File: config.mk
export PLATFORM = ihp-sg13g2
export DESIGN_NAME = median_scan_ctrl_flat
export DESIGN_NICKNAME = d
export VERILOG_FILES = /design/src/rtl/median_scan_ctrl_if.sv /design/src/rtl/median_scan_ctrl.sv /design/src/flat_wrapper.sv
export SDC_FILE = /design/constraint.sdc
export NUM_CORES = 1
export LEC_CHECK = 0
export BUFFER_PORTS_ARGS = -buffer_cell sg13g2_buf_2
export CAP_MARGIN = 10
export CELL_PAD_IN_SITES_DETAIL_PLACEMENT = 0
export CELL_PAD_IN_SITES_GLOBAL_PLACEMENT = 1
export CORE_MARGIN = 17
export CORE_UTILIZATION = 47
export DETAILED_ROUTE_END_ITERATION = 10
export PLACE_DENSITY_LB_ADDON = 0.1
export SYNTH_ARGS = -nofsm -noshare
export SYNTH_HDL_FRONTEND = slang
export SYNTH_SLANG_ARGS = --single-unit
File: constraint.sdc
create_clock -name clk -period 2.23 [get_ports clk]
set_clock_uncertainty 0.2 [all_clocks]
set_input_delay 0.5575 -clock clk [delete_from_list [all_inputs] [get_ports clk]]
set_output_delay 0.5575 -clock clk [all_outputs]
set_load 0.01 [all_outputs]
File: src/rtl/median_scan_ctrl_if.sv
// Handshake bundle between median_scan_ctrl and its host, getWindow, sorter and writer.
// The master modport is the sequencer side; slave is the surrounding environment.
interface median_scan_ctrl_if;
    logic       start;
    logic       abort;
    logic [7:0] xCenter;
    logic [7:0] yCenter;
    logic       startGet;
    logic       windowOut;
    logic       medianStart;
    logic       medianDone;
    logic       wrValid;
    logic       wrReady;
    logic       busy;
    logic       frameDone;

    modport master (
        input  start, abort, windowOut, medianDone, wrReady,
        output xCenter, yCenter, startGet, medianStart, wrValid, busy, frameDone
    );

    modport slave (
        output start, abort, windowOut, medianDone, wrReady,
        input  xCenter, yCenter, startGet, medianStart, wrValid, busy, frameDone
    );
endinterface

File: src/rtl/median_scan_ctrl.sv
// Frame sequencer for the median filter: walks every interior pixel in raster order,
// launches getWindow, counts its nine coordinates, runs the sorter and hands off to the writer.
module median_scan_ctrl #(
    parameter int IMG_W = 64,
    parameter int IMG_H = 64
) (
    input  logic                 clk,
    input  logic                 reset,
    median_scan_ctrl_if.master   bus
);
    typedef enum logic [2:0] {
        S_IDLE, S_ISSUE, S_COLLECT, S_MSTART, S_MWAIT, S_WRITE, S_NEXT, S_DONE
    } state_t;

    localparam logic [7:0] X_LAST = 8'(IMG_W - 2);
    localparam logic [7:0] Y_LAST = 8'(IMG_H - 2);

    state_t     r_state;
    logic [3:0] r_win_cnt;
    logic [7:0] r_x;
    logic [7:0] r_y;
    logic       r_start_get;
    logic       r_med_start;
    logic       r_wr_valid;
    logic       r_busy;
    logic       r_frame_done;

    assign bus.xCenter     = r_x;
    assign bus.yCenter     = r_y;
    assign bus.startGet    = r_start_get;
    assign bus.medianStart = r_med_start;
    assign bus.wrValid     = r_wr_valid;
    assign bus.busy        = r_busy;
    assign bus.frameDone   = r_frame_done;

    // State machine; every output is a register set on the transition into its state.
    always_ff @(posedge clk) begin
        if (reset) begin
            r_state      <= S_IDLE;
            r_win_cnt    <= 4'd0;
            r_x          <= 8'd0;
            r_y          <= 8'd0;
            r_start_get  <= 1'b0;
            r_med_start  <= 1'b0;
            r_wr_valid   <= 1'b0;
            r_busy       <= 1'b0;
            r_frame_done <= 1'b0;
        end else if (bus.abort && (r_state != S_IDLE)) begin
            // Abort outranks every transition; coordinates are left as they were.
            r_state      <= S_IDLE;
            r_start_get  <= 1'b0;
            r_med_start  <= 1'b0;
            r_wr_valid   <= 1'b0;
            r_busy       <= 1'b0;
            r_frame_done <= 1'b0;
        end else begin
            r_start_get  <= 1'b0;
            r_med_start  <= 1'b0;
            r_frame_done <= 1'b0;
            case (r_state)
                S_IDLE: begin
                    if (bus.start && !bus.abort) begin
                        r_x         <= 8'd1;
                        r_y         <= 8'd1;
                        r_start_get <= 1'b1;
                        r_busy      <= 1'b1;
                        r_state     <= S_ISSUE;
                    end
                end
                S_ISSUE: begin
                    r_win_cnt <= 4'd0;
                    r_state   <= S_COLLECT;
                end
                S_COLLECT: begin
                    if (bus.windowOut) begin
                        if (r_win_cnt >= 4'd8) begin
                            r_win_cnt   <= 4'd9;
                            r_med_start <= 1'b1;
                            r_state     <= S_MSTART;
                        end else begin
                            r_win_cnt <= r_win_cnt + 4'd1;
                        end
                    end
                end
                S_MSTART: begin
                    r_state <= S_MWAIT;
                end
                S_MWAIT: begin
                    if (bus.medianDone) begin
                        r_wr_valid <= 1'b1;
                        r_state    <= S_WRITE;
                    end
                end
                S_WRITE: begin
                    if (bus.wrReady) begin
                        r_wr_valid <= 1'b0;
                        r_state    <= S_NEXT;
                    end
                end
                S_NEXT: begin
                    if (r_x < X_LAST) begin
                        r_x         <= r_x + 8'd1;
                        r_start_get <= 1'b1;
                        r_state     <= S_ISSUE;
                    end else if (r_y < Y_LAST) begin
                        r_x         <= 8'd1;
                        r_y         <= r_y + 8'd1;
                        r_start_get <= 1'b1;
                        r_state     <= S_ISSUE;
                    end else begin
                        r_frame_done <= 1'b1;
                        r_state      <= S_DONE;
                    end
                end
                S_DONE: begin
                    r_busy  <= 1'b0;
                    r_state <= S_IDLE;
                end
                default: begin
                    r_wr_valid <= 1'b0;
                    r_busy     <= 1'b0;
                    r_state    <= S_IDLE;
                end
            endcase
        end
    end
endmodule

File: src/flat_wrapper.sv
// flat-port wrapper written by rule: the top's interface ports become plain ports
module median_scan_ctrl_flat 
#(
    parameter int IMG_W = 64,
    parameter int IMG_H = 64
)
  (clk, reset, bus_start, bus_abort, bus_windowOut, bus_medianDone, bus_wrReady, bus_xCenter, bus_yCenter, bus_startGet, bus_medianStart, bus_wrValid, bus_busy, bus_frameDone);
  median_scan_ctrl_if bus_i ();
  input  logic clk;
  input  logic reset;
  input wire logic [$bits(bus_i.start)-1:0] bus_start;
  input wire logic [$bits(bus_i.abort)-1:0] bus_abort;
  input wire logic [$bits(bus_i.windowOut)-1:0] bus_windowOut;
  input wire logic [$bits(bus_i.medianDone)-1:0] bus_medianDone;
  input wire logic [$bits(bus_i.wrReady)-1:0] bus_wrReady;
  output wire logic [$bits(bus_i.xCenter)-1:0] bus_xCenter;
  output wire logic [$bits(bus_i.yCenter)-1:0] bus_yCenter;
  output wire logic [$bits(bus_i.startGet)-1:0] bus_startGet;
  output wire logic [$bits(bus_i.medianStart)-1:0] bus_medianStart;
  output wire logic [$bits(bus_i.wrValid)-1:0] bus_wrValid;
  output wire logic [$bits(bus_i.busy)-1:0] bus_busy;
  output wire logic [$bits(bus_i.frameDone)-1:0] bus_frameDone;
  assign bus_i.start = bus_start;
  assign bus_i.abort = bus_abort;
  assign bus_i.windowOut = bus_windowOut;
  assign bus_i.medianDone = bus_medianDone;
  assign bus_i.wrReady = bus_wrReady;
  assign bus_xCenter = bus_i.xCenter;
  assign bus_yCenter = bus_i.yCenter;
  assign bus_startGet = bus_i.startGet;
  assign bus_medianStart = bus_i.medianStart;
  assign bus_wrValid = bus_i.wrValid;
  assign bus_busy = bus_i.busy;
  assign bus_frameDone = bus_i.frameDone;
  median_scan_ctrl #(.IMG_W(IMG_W), .IMG_H(IMG_H)) u_core (.clk(clk), .reset(reset), .bus(bus_i));
endmodule
# Yosys cells after proc, flatten, opt, wreduce, memory -nomap -nowiden
# Index checks and enable logic that the tools add are counted.
# totals
regBits	28
wordCells	81
# op_classes
n_reduce_logical	18
bitwise	4
eq_ne	15
n_addsub	3
n_lt_le_gt_ge	3
n_mux	29
# op_table
cell	count
$mux 8	5
$pmux 8 s2	2
$pmux 3 s8	1
$mux 3	7
$add 8x1->8 const B	2
$lt 8x6->1 const B	2
$eq 3x3->1 const B	4
$reduce_and 5->1	2
$mux 1	8
$mux 4	2
$ne 2x2->1 const B	4
$pmux 4 s2	1
$reduce_bool 2->1	4
$reduce_or 4->1	2
$eq 3x2->1 const B	2
$ne 2x1->1 const B	3
$pmux 1 s2	3
$reduce_and 3->1	2
$add 4x1->4 const B	1
$ge 4x4->1 const B	1
$not 1->1	4
$reduce_and 4->1	1
$eq 3x1->1 const B	1
$logic_not 3->1	1
other kinds (6)	7

# Longest topological paths before layout
# Gate-level depths: netlist of the first run.
# depth
ltp_word	4
ltp_mapped	6
ltp_nobuf	5

# Worst setup path after synthesis of the first run
# Ideal clock, no wire load.
# synth_timing
path_type	input to register
from	input bus_start
to	register u_core.r_x[5], in the netlist u_core.bus.xCenter[5]
setup_slack_ns	0.607
arrival_ns	1.285
path_buffers	0
stages	5
cell_sequence	nor2b_2 > nand2b_1 > a221oi_1 > nand4_1 > a221oi_1
# synth_between
elab_chain_cells	3
# synth_rtl
item	line_no	text
from (decl)	flat_wrapper.sv:11	input wire logic [$bits(bus_i.start)-1:0] bus_start;
$logic_and 1x1->1	median_scan_ctrl.sv:62	if (bus.start && !bus.abort) begin
$ne 2x1->1 (no line)	-	
$reduce_and 4->1 (no line)	-	
to (signal assigned)	median_scan_ctrl.sv:102	r_x <= r_x + 8'd1;
to (decl)	median_scan_ctrl.sv:20	logic [7:0] r_x;
# No other way between the ends.
# A chain may end at the register's enable or synchronous reset.

# Worst setup path after layout of the first run
# Ends and elaborated chain as after synthesis.

==> flow_metrics.env, run 1 <==
export IMPL_rsz0062_at_grt="no"
export IMPL_setup_viol=0
export IMPL_pin_count=28
export IMPL_vdd_drop_max_mv=3.87
export IMPL_finalWorstSetupSlack_ns=0.526
export IMPL_drv_fanout=0
export IMPL_max_stage_delay_ns=0.37
export IMPL_hold_violations=0
export IMPL_core_sq_um=5480
export IMPL_period_share=0.764
export IMPL_crit_fanout=6
export IMPL_antenna_cells=0
export IMPL_grt_first_pass_wirelength_mm=7.77
export IMPL_dieArea_sq_um=12200
export IMPL_wl_per_cell_um=20.1
export IMPL_slowest_stage="a221oi_1"
export IMPL_relSlewSlack=0.841
export IMPL_placementRows=19
export IMPL_yosysUniqueCellTypes=28
export IMPL_clk_pin_slew_ns=0.05
export IMPL_syn_avg_cell_area_sq_um=15.2
export IMPL_drt_pass1_iterations=4
export IMPL_htreeDepth=2
export IMPL_drc=0
export IMPL_fmax_mhz=587
export IMPL_p_leak_nw=155
export IMPL_port_buffers=25
export IMPL_netlist_top_cell_by_area="dfrbpq_1"
export IMPL_start_util=0.503
export IMPL_path_class="input pin to flop"
export IMPL_synthTopCellsByArea="dfrbpq_1, a21oi_1, nor2_1"
export IMPL_tns_ns=0
export IMPL_min_period_ns=1.70
export IMPL_critPathLaunchType="input pin"
export IMPL_dp_hpwl_mm=3.75
export IMPL_ys_seq_area_frac=0.462
export IMPL_maxCapViolCount=0
export IMPL_areaGrowthSynthToFinish_pct=15.6
export IMPL_post_place_ws_ns=0.328
export IMPL_avgViaCountPerCell=5.78
export IMPL_metal3WireLength_mm=2.01
export IMPL_path_cells="buf_2, nor2b_2, nand2b_1, a221oi_1, nand4_1, a221oi_1"
export IMPL_worst_pin_slew_ns=0.400
export IMPL_cts_tree="done"
export IMPL_die_w_um=111
export IMPL_postSynthCellCount=182
export IMPL_cts_root_buf="buf_4"
export IMPL_routed_wirelength_mm=4.72
export IMPL_cts_buffers_inserted=5
export IMPL_clock_sinks=26
export IMPL_gr_total_overflow=0
export IMPL_grt_pass1_vias=1368
export IMPL_ys_flop_type="dfrbpq_1"
export IMPL_grtUsageTotal=0.0557
export IMPL_synth_seq_cells=26
export IMPL_layout_drive_gt1_share=0.136
export IMPL_syn_area_sq_um=2760
export IMPL_vias=1359
export IMPL_yosysTopAreaCellShare=0.462
export IMPL_cts_hold_buf=0
export IMPL_cpMostUsedCell="a221oi_1"
export IMPL_worstPathArrival_ns=1.56
export IMPL_final_nets=242
export IMPL_clk_latency_ns=0.19
export IMPL_drtIter0Drc=60
export IMPL_routed_wl_metal4_um=109
export IMPL_required_ns=2.09
export IMPL_nWellTaps=0
export IMPL_ctsResizeCount=0
export IMPL_antenna_found_initial=0
export IMPL_status="finished clean"
export IMPL_worstSetupEndpointType="flop"
export IMPL_grt_start_max_net_pins=9
export IMPL_die_h_um=111
export IMPL_finalMaxSlewViolations=0
export IMPL_clockBufferDepth=2
export IMPL_cts_setup_buffers=0
export IMPL_hold_class="flop to flop"
export IMPL_yosysWarnings=1
export IMPL_metal2Wirelength_mm=2.56
export IMPL_p_per_area_nw_per_um2=275
export IMPL_gp_congestion=0.478
export IMPL_ant_nets=0
==> through the flow <==
stage          area (sq um)   util  hold WS, ns  cells  total power, mW
6_report               3190  0.582        0.102    235            0.877
5_1_grt                3190  0.582        0.135    235            0.911
4_1_cts                3190  0.582        0.104    235            0.884
3_5_place_dp           3110  0.567       0.0910    228            0.702
3_3_place_gp           3110  0.567       0.0779    228            0.700
2_1_floorplan          2950      -       0.0708    208            0.685
==> critical path, delay by kind of cell <==
kind                   cells  cell delay [ns]
buffers and inverters      1             0.08
and+or+nand+nor            3             0.41
AOI/OAI and AO/OA          2             0.51
==> where the power goes <==
| part | switching, mW | internal, mW |
|---|---|---|
| combinational | 0.0317 | 0.0190 |
| sequential | 0.00475 | 0.638 |
| clock | 0.0976 | 0.0856 |
| total | 0.134 | 0.742 |
==> kinds of logic (layout without fill, tap and decap cells) <==
kind of cell / after synthesis / count (layout) / synth area share
compound gates: 36 / 36 / 0.131
buf+inv: 17 / 44 / 0.0513
flops: 26 / 26 / 0.462
mux: 6 / 6 / 0.0394
other cells: 2 / 28 / 0.00526
simple gates: 95 / 95 / 0.311
==> layer usage <==
metal / global-route usage / part of all wire / vias to the layer above
Metal1: - / - / 724
Metal2: 0.143 / 0.54 / 587
Metal3: 0.0869 / 0.43 / 42
Metal4: 0 / 0.023 / 6
Metal5: 0 / 0.0076 / -
==> synthesized netlist by cell type, types with 2 or more instances <==
cell type / instances
and4_1: 2
nand2_1: 11
nor4_1: 2
mux2_1: 6
buf_8: 2
nand4_1: 2
and2_1: 15
inv_1: 8
a221oi_1: 4
and3_1: 3
dfrbpq_1: 26
a21o_1: 4
buf_1: 7
nand3_1: 8
nor3_1: 9
nand3b_1: 3
o21ai_1: 5
nand2b_1: 5
nor2b_1: 5
a21oi_1: 23
or2_1: 2
nor2_1: 24
==> layout by cell type, fill, tap and decap left out <==
cell and instances:
buf_1 4, mux2_1 6, tielo 2, buf_4 5, a21o_1 4, nor2_1 24, nand4_1 2, buf_2 25
inv_1 10, a221oi_1 4, tiehi 26, nor2b_1 5, nand2_1 11, or4_1 1, and4_2 1, nand3b_1 3
o21ai_1 5, nand3_1 8, and2_1 15, nor3_1 9, or2_1 2, dfrbpq_1 26, a21oi_1 23, nor4_1 2
nor2b_2 1, nand2b_1 5, and3_1 3, and4_1 2, or3_1 1
==> path summary, 6_finish.rpt <==
path | startpoint | to | slack (ns) | cells past startpoint
min reg2reg | u_core.bus.yCenter[7] | u_core.bus.yCenter[7] | 0.10 | 2
min | u_core.bus.yCenter[7] | u_core.bus.yCenter[7] | 0.10 | 2
max | bus_start | u_core.bus.xCenter[5] | 0.53 | 6
max reg2reg | u_core.r_state[1] | u_core.bus.xCenter[3] | 0.66 | 5
==> registers in the layout, indices dropped and copies added (netlist names) <==
name	cells
u_core.bus.wrValid	1
u_core.bus.frameDone	1
u_core.bus.xCenter	6
u_core.r_state	3
u_core.bus.medianStart	1
u_core.bus.startGet	1
u_core.r_win_cnt	4
u_core.bus.yCenter	8
u_core.bus.busy	1
==> cell type report <==
cell class,count,area (sq um)
Clock inverter,2,10.9
Inverter,8,43.5
Timing Repair Buffer,29,256
Multi-Input combinational cell,137,1330
Clock buffer,5,72.6
Fill cell,308,2290
Sequential cell,26,1270
Tie cell,28,203
(Power assumes the default switching activity.)
==> run 2: changes to the inputs <==
--- a/config.mk
+++ b/config.mk
@@ -10,7 +10,7 @@
 export CELL_PAD_IN_SITES_DETAIL_PLACEMENT = 0
 export CELL_PAD_IN_SITES_GLOBAL_PLACEMENT = 1
 export CORE_MARGIN = 17
-export CORE_UTILIZATION = 47
+export CORE_UTILIZATION = 39
 export DETAILED_ROUTE_END_ITERATION = 10
 export PLACE_DENSITY_LB_ADDON = 0.1
 export SYNTH_ARGS = -nofsm -noshare
==> constraint.sdc (replaced) <==
create_clock -name clk -period 1.44 [get_ports clk]
set_clock_uncertainty 0.2 [all_clocks]
set_input_delay 0.36 -clock clk [delete_from_list [all_inputs] [get_ports clk]]
set_output_delay 0.36 -clock clk [all_outputs]
set_load 0.01 [all_outputs]
==> run 2 against run 1 <==
Wire length is 2.3% higher. Die area up 14%. Power increased by 56%. Critical path type is now flop to flop. Sequential share of layout area fell by 1.9 points. Utilization fell by 7.6 points. Largest power group unchanged.
==> flow_metrics.env, run 2 (synthesized netlist as in run 1, its figures left out) <==
export IMPL_drtIter0Drc=72
export IMPL_antenna_cells=0
export IMPL_rsz0062_at_grt="yes"
export IMPL_worstPathArrival_ns=1.18
export IMPL_utilization=0.506
export IMPL_path_cells="or2_1, a21o_1, a221oi_1, buf_2, nand4_1, a221oi_1"
export IMPL_worst_pin_slew_ns=0.207
export IMPL_tns_ns=0
export IMPL_swShare=0.157
export IMPL_cts_root_buf="buf_4"
export IMPL_p_int_mw=1.15
export IMPL_reg2reg_setup_slack_ns=0.12
export IMPL_dieArea_sq_um=14000
export IMPL_wl_per_cell_um=18.9
export IMPL_core_sq_um=6630
export IMPL_clockBufferDepth=2
export IMPL_antenna_found_initial=0
export IMPL_cpMostUsedCell="a221oi_1"
export IMPL_whs_path_depth=2
export IMPL_port_buffers=25
export IMPL_status="finished clean"
export IMPL_grt_first_pass_wirelength_mm=8.16
export IMPL_slowest_stage="dfrbpq_1"
export IMPL_critPathLaunchType="flop"
export IMPL_power_switching_mw=0.215
export IMPL_hold_violations=0
export IMPL_largest_reg_flops=8
export IMPL_gp_congestion=0.473
export IMPL_layout_drive_gt1_share=0.141
export IMPL_grtUsageTotal=0.0506
export IMPL_seqPwrFrac=0.725
export IMPL_setup_viol=0
export IMPL_hold_class="flop to flop"
export IMPL_vias=1341
export IMPL_r2r_cells=6
export IMPL_cts_tree="done"
export IMPL_placementRows=21
export IMPL_p_leak_nw=214
export IMPL_worstSetupEndpointType="flop"
export IMPL_cts_buffers_inserted=5
export IMPL_die_h_um=118
export IMPL_max_stage_delay_ns=0.19
export IMPL_drt_pass1_iterations=4
export IMPL_fmax_mhz=759
export IMPL_hold_start="u_core.bus.yCenter[7]"
export IMPL_start_util=0.416
export IMPL_min_period_ns=1.32
export IMPL_avgViaCountPerCell=5.24
export IMPL_whs_endpoint="u_core.bus.yCenter[7]"
export IMPL_cp_buffers_inverters=1
export IMPL_finalWorstSetupSlack_ns=0.123
export IMPL_drc=0
export IMPL_gr_total_overflow=0
export IMPL_vdd_drop_max_mv=3.35
export IMPL_timing_rr_start="u_core.bus.yCenter[7]"
export IMPL_p_clk_frac=0.213
export IMPL_relSlewSlack=0.917
export IMPL_ant_nets=0
export IMPL_dp_hpwl_mm=3.92
export IMPL_total_power_mw=1.37
export IMPL_grt_pass1_vias=1450
export IMPL_maxCapViolCount=0
export IMPL_clk_latency_ns=0.20
export IMPL_clk_pin_slew_ns=0.05
export IMPL_required_ns=1.30
export IMPL_p_per_area_nw_per_um2=408
export IMPL_nWellTaps=0
export IMPL_clock_sinks=26
export IMPL_grt_start_max_net_pins=9
export IMPL_routed_wirelength_mm=4.83
export IMPL_final_nets=263
export IMPL_die_w_um=118
export IMPL_comb_power_share=0.062
export IMPL_cp_top_family="compound AO/OA/AOI/OAI gates"
export IMPL_path_class="flop to flop"
export IMPL_pin_count=28
export IMPL_final_cell_mix="buf_2, tiehi, nor2_1, buf_1, dfrbpq_1"
export IMPL_htreeDepth=2
export IMPL_period_share=0.914
export IMPL_areaGrowthSynthToFinish_pct=21.6
export IMPL_drv_fanout=0
export IMPL_r2r_end="u_core.bus.xCenter[5]"
export IMPL_crit_fanout=6
export IMPL_whs_ns=0.0964
export IMPL_post_place_ws_ns=-0.0531
export IMPL_finalMaxSlewViolations=0
-- run 2: routing by layer --
metal	track usage	up-vias	wire length [um]
Metal1	-	767	-
Metal2	0.126	570	2650
Metal3	0.0822	4	2170
Metal4	0	0	10
Metal5	0	-	0
-- run 2: power groups by stage --
stage	Combinational, mW	Sequential [mW]	Clock [mW]
floorplan	0.0520	1.01	0
global placement	0.0842	1.01	0
detailed placement	0.0842	1.01	0
CTS	0.0843	0.993	0.304
global route	0.0974	0.993	0.335
finish	0.0846	0.994	0.292
-- run 2: final cells by class --
class                      count  area (sq um)
fill                         404          3270
tie                           28           203
clock inverter                 2          10.9
multi-input combinational    137          1340
timing repair buffer          50           410
inverter                       8          43.5
clock buffer                   5          72.6
sequential                    26          1280
-- run 2: repair_timing --
action	in CTS	in global routing
resized for setup	0	3
endpoints found under the setup margin	0	6
hold buffers	0	0
hold endpoints to repair	0	0
setup buffers	0	0
-- run 2: worst max path at each step --
stage,depth (start not counted),endpoint,slack (ns),start
final,6,u_core.bus.xCenter[5],0.12,u_core.bus.yCenter[7]
after global routing,6,u_core.bus.xCenter[5],-0.0009,u_core.bus.yCenter[6]
after CTS,6,u_core.bus.xCenter[5],0.07,u_core.bus.yCenter[6]
after detailed placement,7,u_core.bus.xCenter[5],-0.05,bus_start
after global placement,7,u_core.bus.xCenter[5],-0.06,bus_start
after floorplan,5,u_core.bus.xCenter[5],0.01,bus_start
-- run 2: tightest hold or removal path, stage by stage (launching register included) --
cell and delay, ns:
dfrbpq_1 0.19, a21oi_1 0.05, nor2_1 0.03
-- run 2: through the flow --
stage | cells | area, sq um
after global placement | 249 | 3260
after floorplan | 208 | 2950
final | 256 | 3350
after detailed placement | 249 | 3260
after CTS | 256 | 3340
after global routing | 256 | 3350
==> run 3: changes to the inputs <==
--- a/config.mk
+++ b/config.mk
@@ -12,6 +12,7 @@
 export CORE_MARGIN = 17
 export CORE_UTILIZATION = 39
 export DETAILED_ROUTE_END_ITERATION = 10
+export GPL_TIMING_DRIVEN = 0
 export PLACE_DENSITY_LB_ADDON = 0.1
 export SYNTH_ARGS = -nofsm -noshare
 export SYNTH_HDL_FRONTEND = slang
==> run 3 against run 2 <==
Clock-buffer cell count unchanged. Sequential power about the same. Critical endpoint is now u_core.bus.yCenter[4]. Clock power up 2%. Power up 1.1%. Via count up 7.0%. Utilization up 2.1 points.
==> flow_metrics.env, run 3 (synthesized netlist as in run 1, its figures left out) <==
export IMPL_start_util=0.416
export IMPL_cp_buffers_inverters=2
export IMPL_total_power_mw=1.39
export IMPL_core_sq_um=6630
export IMPL_final_nets=267
export IMPL_grt_start_max_net_pins=9
export IMPL_p_clk_frac=0.216
export IMPL_period_share=0.954
export IMPL_layout_drive_gt1_share=0.227
export IMPL_drc=0
export IMPL_relSlewSlack=0.928
export IMPL_drtIter0Drc=90
export IMPL_grt_first_pass_wirelength_mm=8.29
export IMPL_grt_pass1_vias=1400
export IMPL_wl_per_cell_um=20.6
export IMPL_gp_congestion=0.473
export IMPL_antenna_cells=0
export IMPL_gr_total_overflow=0
export IMPL_hold_violations=0
export IMPL_cts_tree="done"
export IMPL_placementRows=21
export IMPL_clk_pin_slew_ns=0.05
export IMPL_final_cells=260
export IMPL_swShare=0.163
export IMPL_vias=1435
export IMPL_die_w_um=118
export IMPL_metal4_usage=0.00136
export IMPL_seqPwrFrac=0.718
export IMPL_min_period_ns=1.37
export IMPL_dp_hpwl_mm=3.94
export IMPL_p_int_mw=1.16
export IMPL_grtUsagemetal2=0.133
export IMPL_finalMaxSlewViolations=0
export IMPL_grtUsageTotal=0.0530
export IMPL_worstSetupEndpointType="flop"
export IMPL_largest_reg_flops=8
export IMPL_reg2reg_setup_slack_ns=0.08
export IMPL_cp_top_family="simple AND/OR/NAND/NOR gates"
export IMPL_gr_usage_metal3=0.0835
export IMPL_vdd_drop_max_mv=6.31
export IMPL_max_stage_delay_ns=0.16
export IMPL_fillers=406
export IMPL_cpMostUsedCell="mux2_1"
export IMPL_finalWorstSetupSlack_ns=0.0662
export IMPL_p_leak_nw=208
export IMPL_power_switching_mw=0.226
export IMPL_utilization=0.527
export IMPL_required_ns=1.32
export IMPL_nWellTaps=0
export IMPL_cts_buffers_inserted=5
export IMPL_crit_fanout=6
export IMPL_busiest_layer="Metal2"
export IMPL_die_h_um=118
export IMPL_worstPathArrival_ns=1.26
export IMPL_clock_sinks=26
export IMPL_comb_power_share=0.066
export IMPL_dp_cells=237
export IMPL_hold_class="flop to flop"
export IMPL_path_cells="buf_2, nor2b_2, mux2_1, and2_1, buf_1, nand4_1, mux2_1"
export IMPL_final_cell_mix="buf_2, tiehi, nor2_1"
export IMPL_drv_fanout=0
export IMPL_port_buffers=25
export IMPL_fmax_mhz=728
export IMPL_worst_pin_slew_ns=0.182
export IMPL_routed_wirelength_mm=5.37
export IMPL_ant_nets=0
export IMPL_status="finished clean"
export IMPL_final_common_cell="buf_2"
export IMPL_slowest_stage="mux2_1"
export IMPL_clockBufferDepth=2
export IMPL_drt_pass1_iterations=4
export IMPL_cts_root_buf="buf_4"
export IMPL_pin_count=28
export IMPL_htreeDepth=2
export IMPL_areaGrowthSynthToFinish_pct=26.6
export IMPL_dieArea_sq_um=14000
export IMPL_clk_latency_ns=0.20
export IMPL_critPathLaunchType="input pin"
export IMPL_cts_hold_buf=0
export IMPL_post_place_ws_ns=-0.259
export IMPL_antenna_found_initial=0
export IMPL_p_per_area_nw_per_um2=397
export IMPL_path_class="input pin to flop"
export IMPL_avgViaCountPerCell=5.52
export IMPL_setup_viol=0
export IMPL_maxCapViolCount=0
[run 3: cell count changes in the layout (fill, tap and decap cells not counted), moves of 2 or more]
cell      previous run  this run
nand2b_2             0         2
buf_1               24        22
nor3_1               8         6
buf_8                0         2
nor3_2               1         3
a21oi_2              0         2
dfrbpq_1            24        16
dfrbpq_2             2        10
buf_2               26        28
nand2b_1             5         3
buf_4                5         7
a21oi_1             23        21
[run 3: worst paths after layout]
| check | startpoint | end | cells after the start |
|---|---|---|---|
| worst max register to register | u_core.bus.xCenter[1] | u_core.bus.xCenter[1] | 7 |
| worst min register to register | u_core.bus.yCenter[7] | u_core.bus.yCenter[7] | 2 |
| worst min-delay path | u_core.bus.yCenter[7] | u_core.bus.yCenter[7] | 2 |
| worst max-delay path | bus_start | u_core.bus.yCenter[4] | 7 |
[run 3: power by group through the flow]
stage | Clock, mW | Sequential, mW | Combinational, mW
after floorplan | 0 | 1.01 | 0.0520
after global placement | 0 | 1.01 | 0.0806
after detailed placement | 0 | 1.01 | 0.0830
after CTS | 0.315 | 0.993 | 0.0855
after global routing | 0.347 | 0.993 | 0.104
final | 0.299 | 0.995 | 0.0921
[run 3: timing repair]
item	4_1_cts	5_1_grt
pin swaps	1	6
setup endpoints to repair	13	13
setup buffers	5	12
gates resized for setup	6	20
[run 3: metal layers]
layer   part of all wire  routed length (um)
Metal5                 0                   0
Metal3              0.42                2270
Metal2              0.54                2900
Metal4             0.036                 193
[run 3: cell type report]
cell class / count / area [sq um] / area share
multi-input cells: 137 / 1380 / 0.396
flip-flops and latches: 26 / 1290 / 0.370
repair buffers: 46 / 397 / 0.114
tie cells: 28 / 203 / 0.0582
plain buffers: 8 / 92.5 / 0.0265
clock buffers: 5 / 72.6 / 0.0208
inverters: 8 / 43.5 / 0.0125
clock inverters: 2 / 10.9 / 0.00312
[run 3: tightest hold or removal path, stage by stage (launching register included)]
cell and delay, ns:
dfrbpq_1 0.20, a21oi_1 0.05, nor2_1 0.03
[run 3: through the flow]
step | instance area [sq um] | hold WS [ns] | TNS [ns]
floorplan | 2950 | 0.0708 | 0
global placement | 3180 | 0.0815 | -1.88
detailed placement | 3200 | 0.0943 | -1.93
CTS | 3340 | 0.116 | 0
global route | 3490 | 0.123 | -0.0123
finish | 3490 | 0.110 | 0
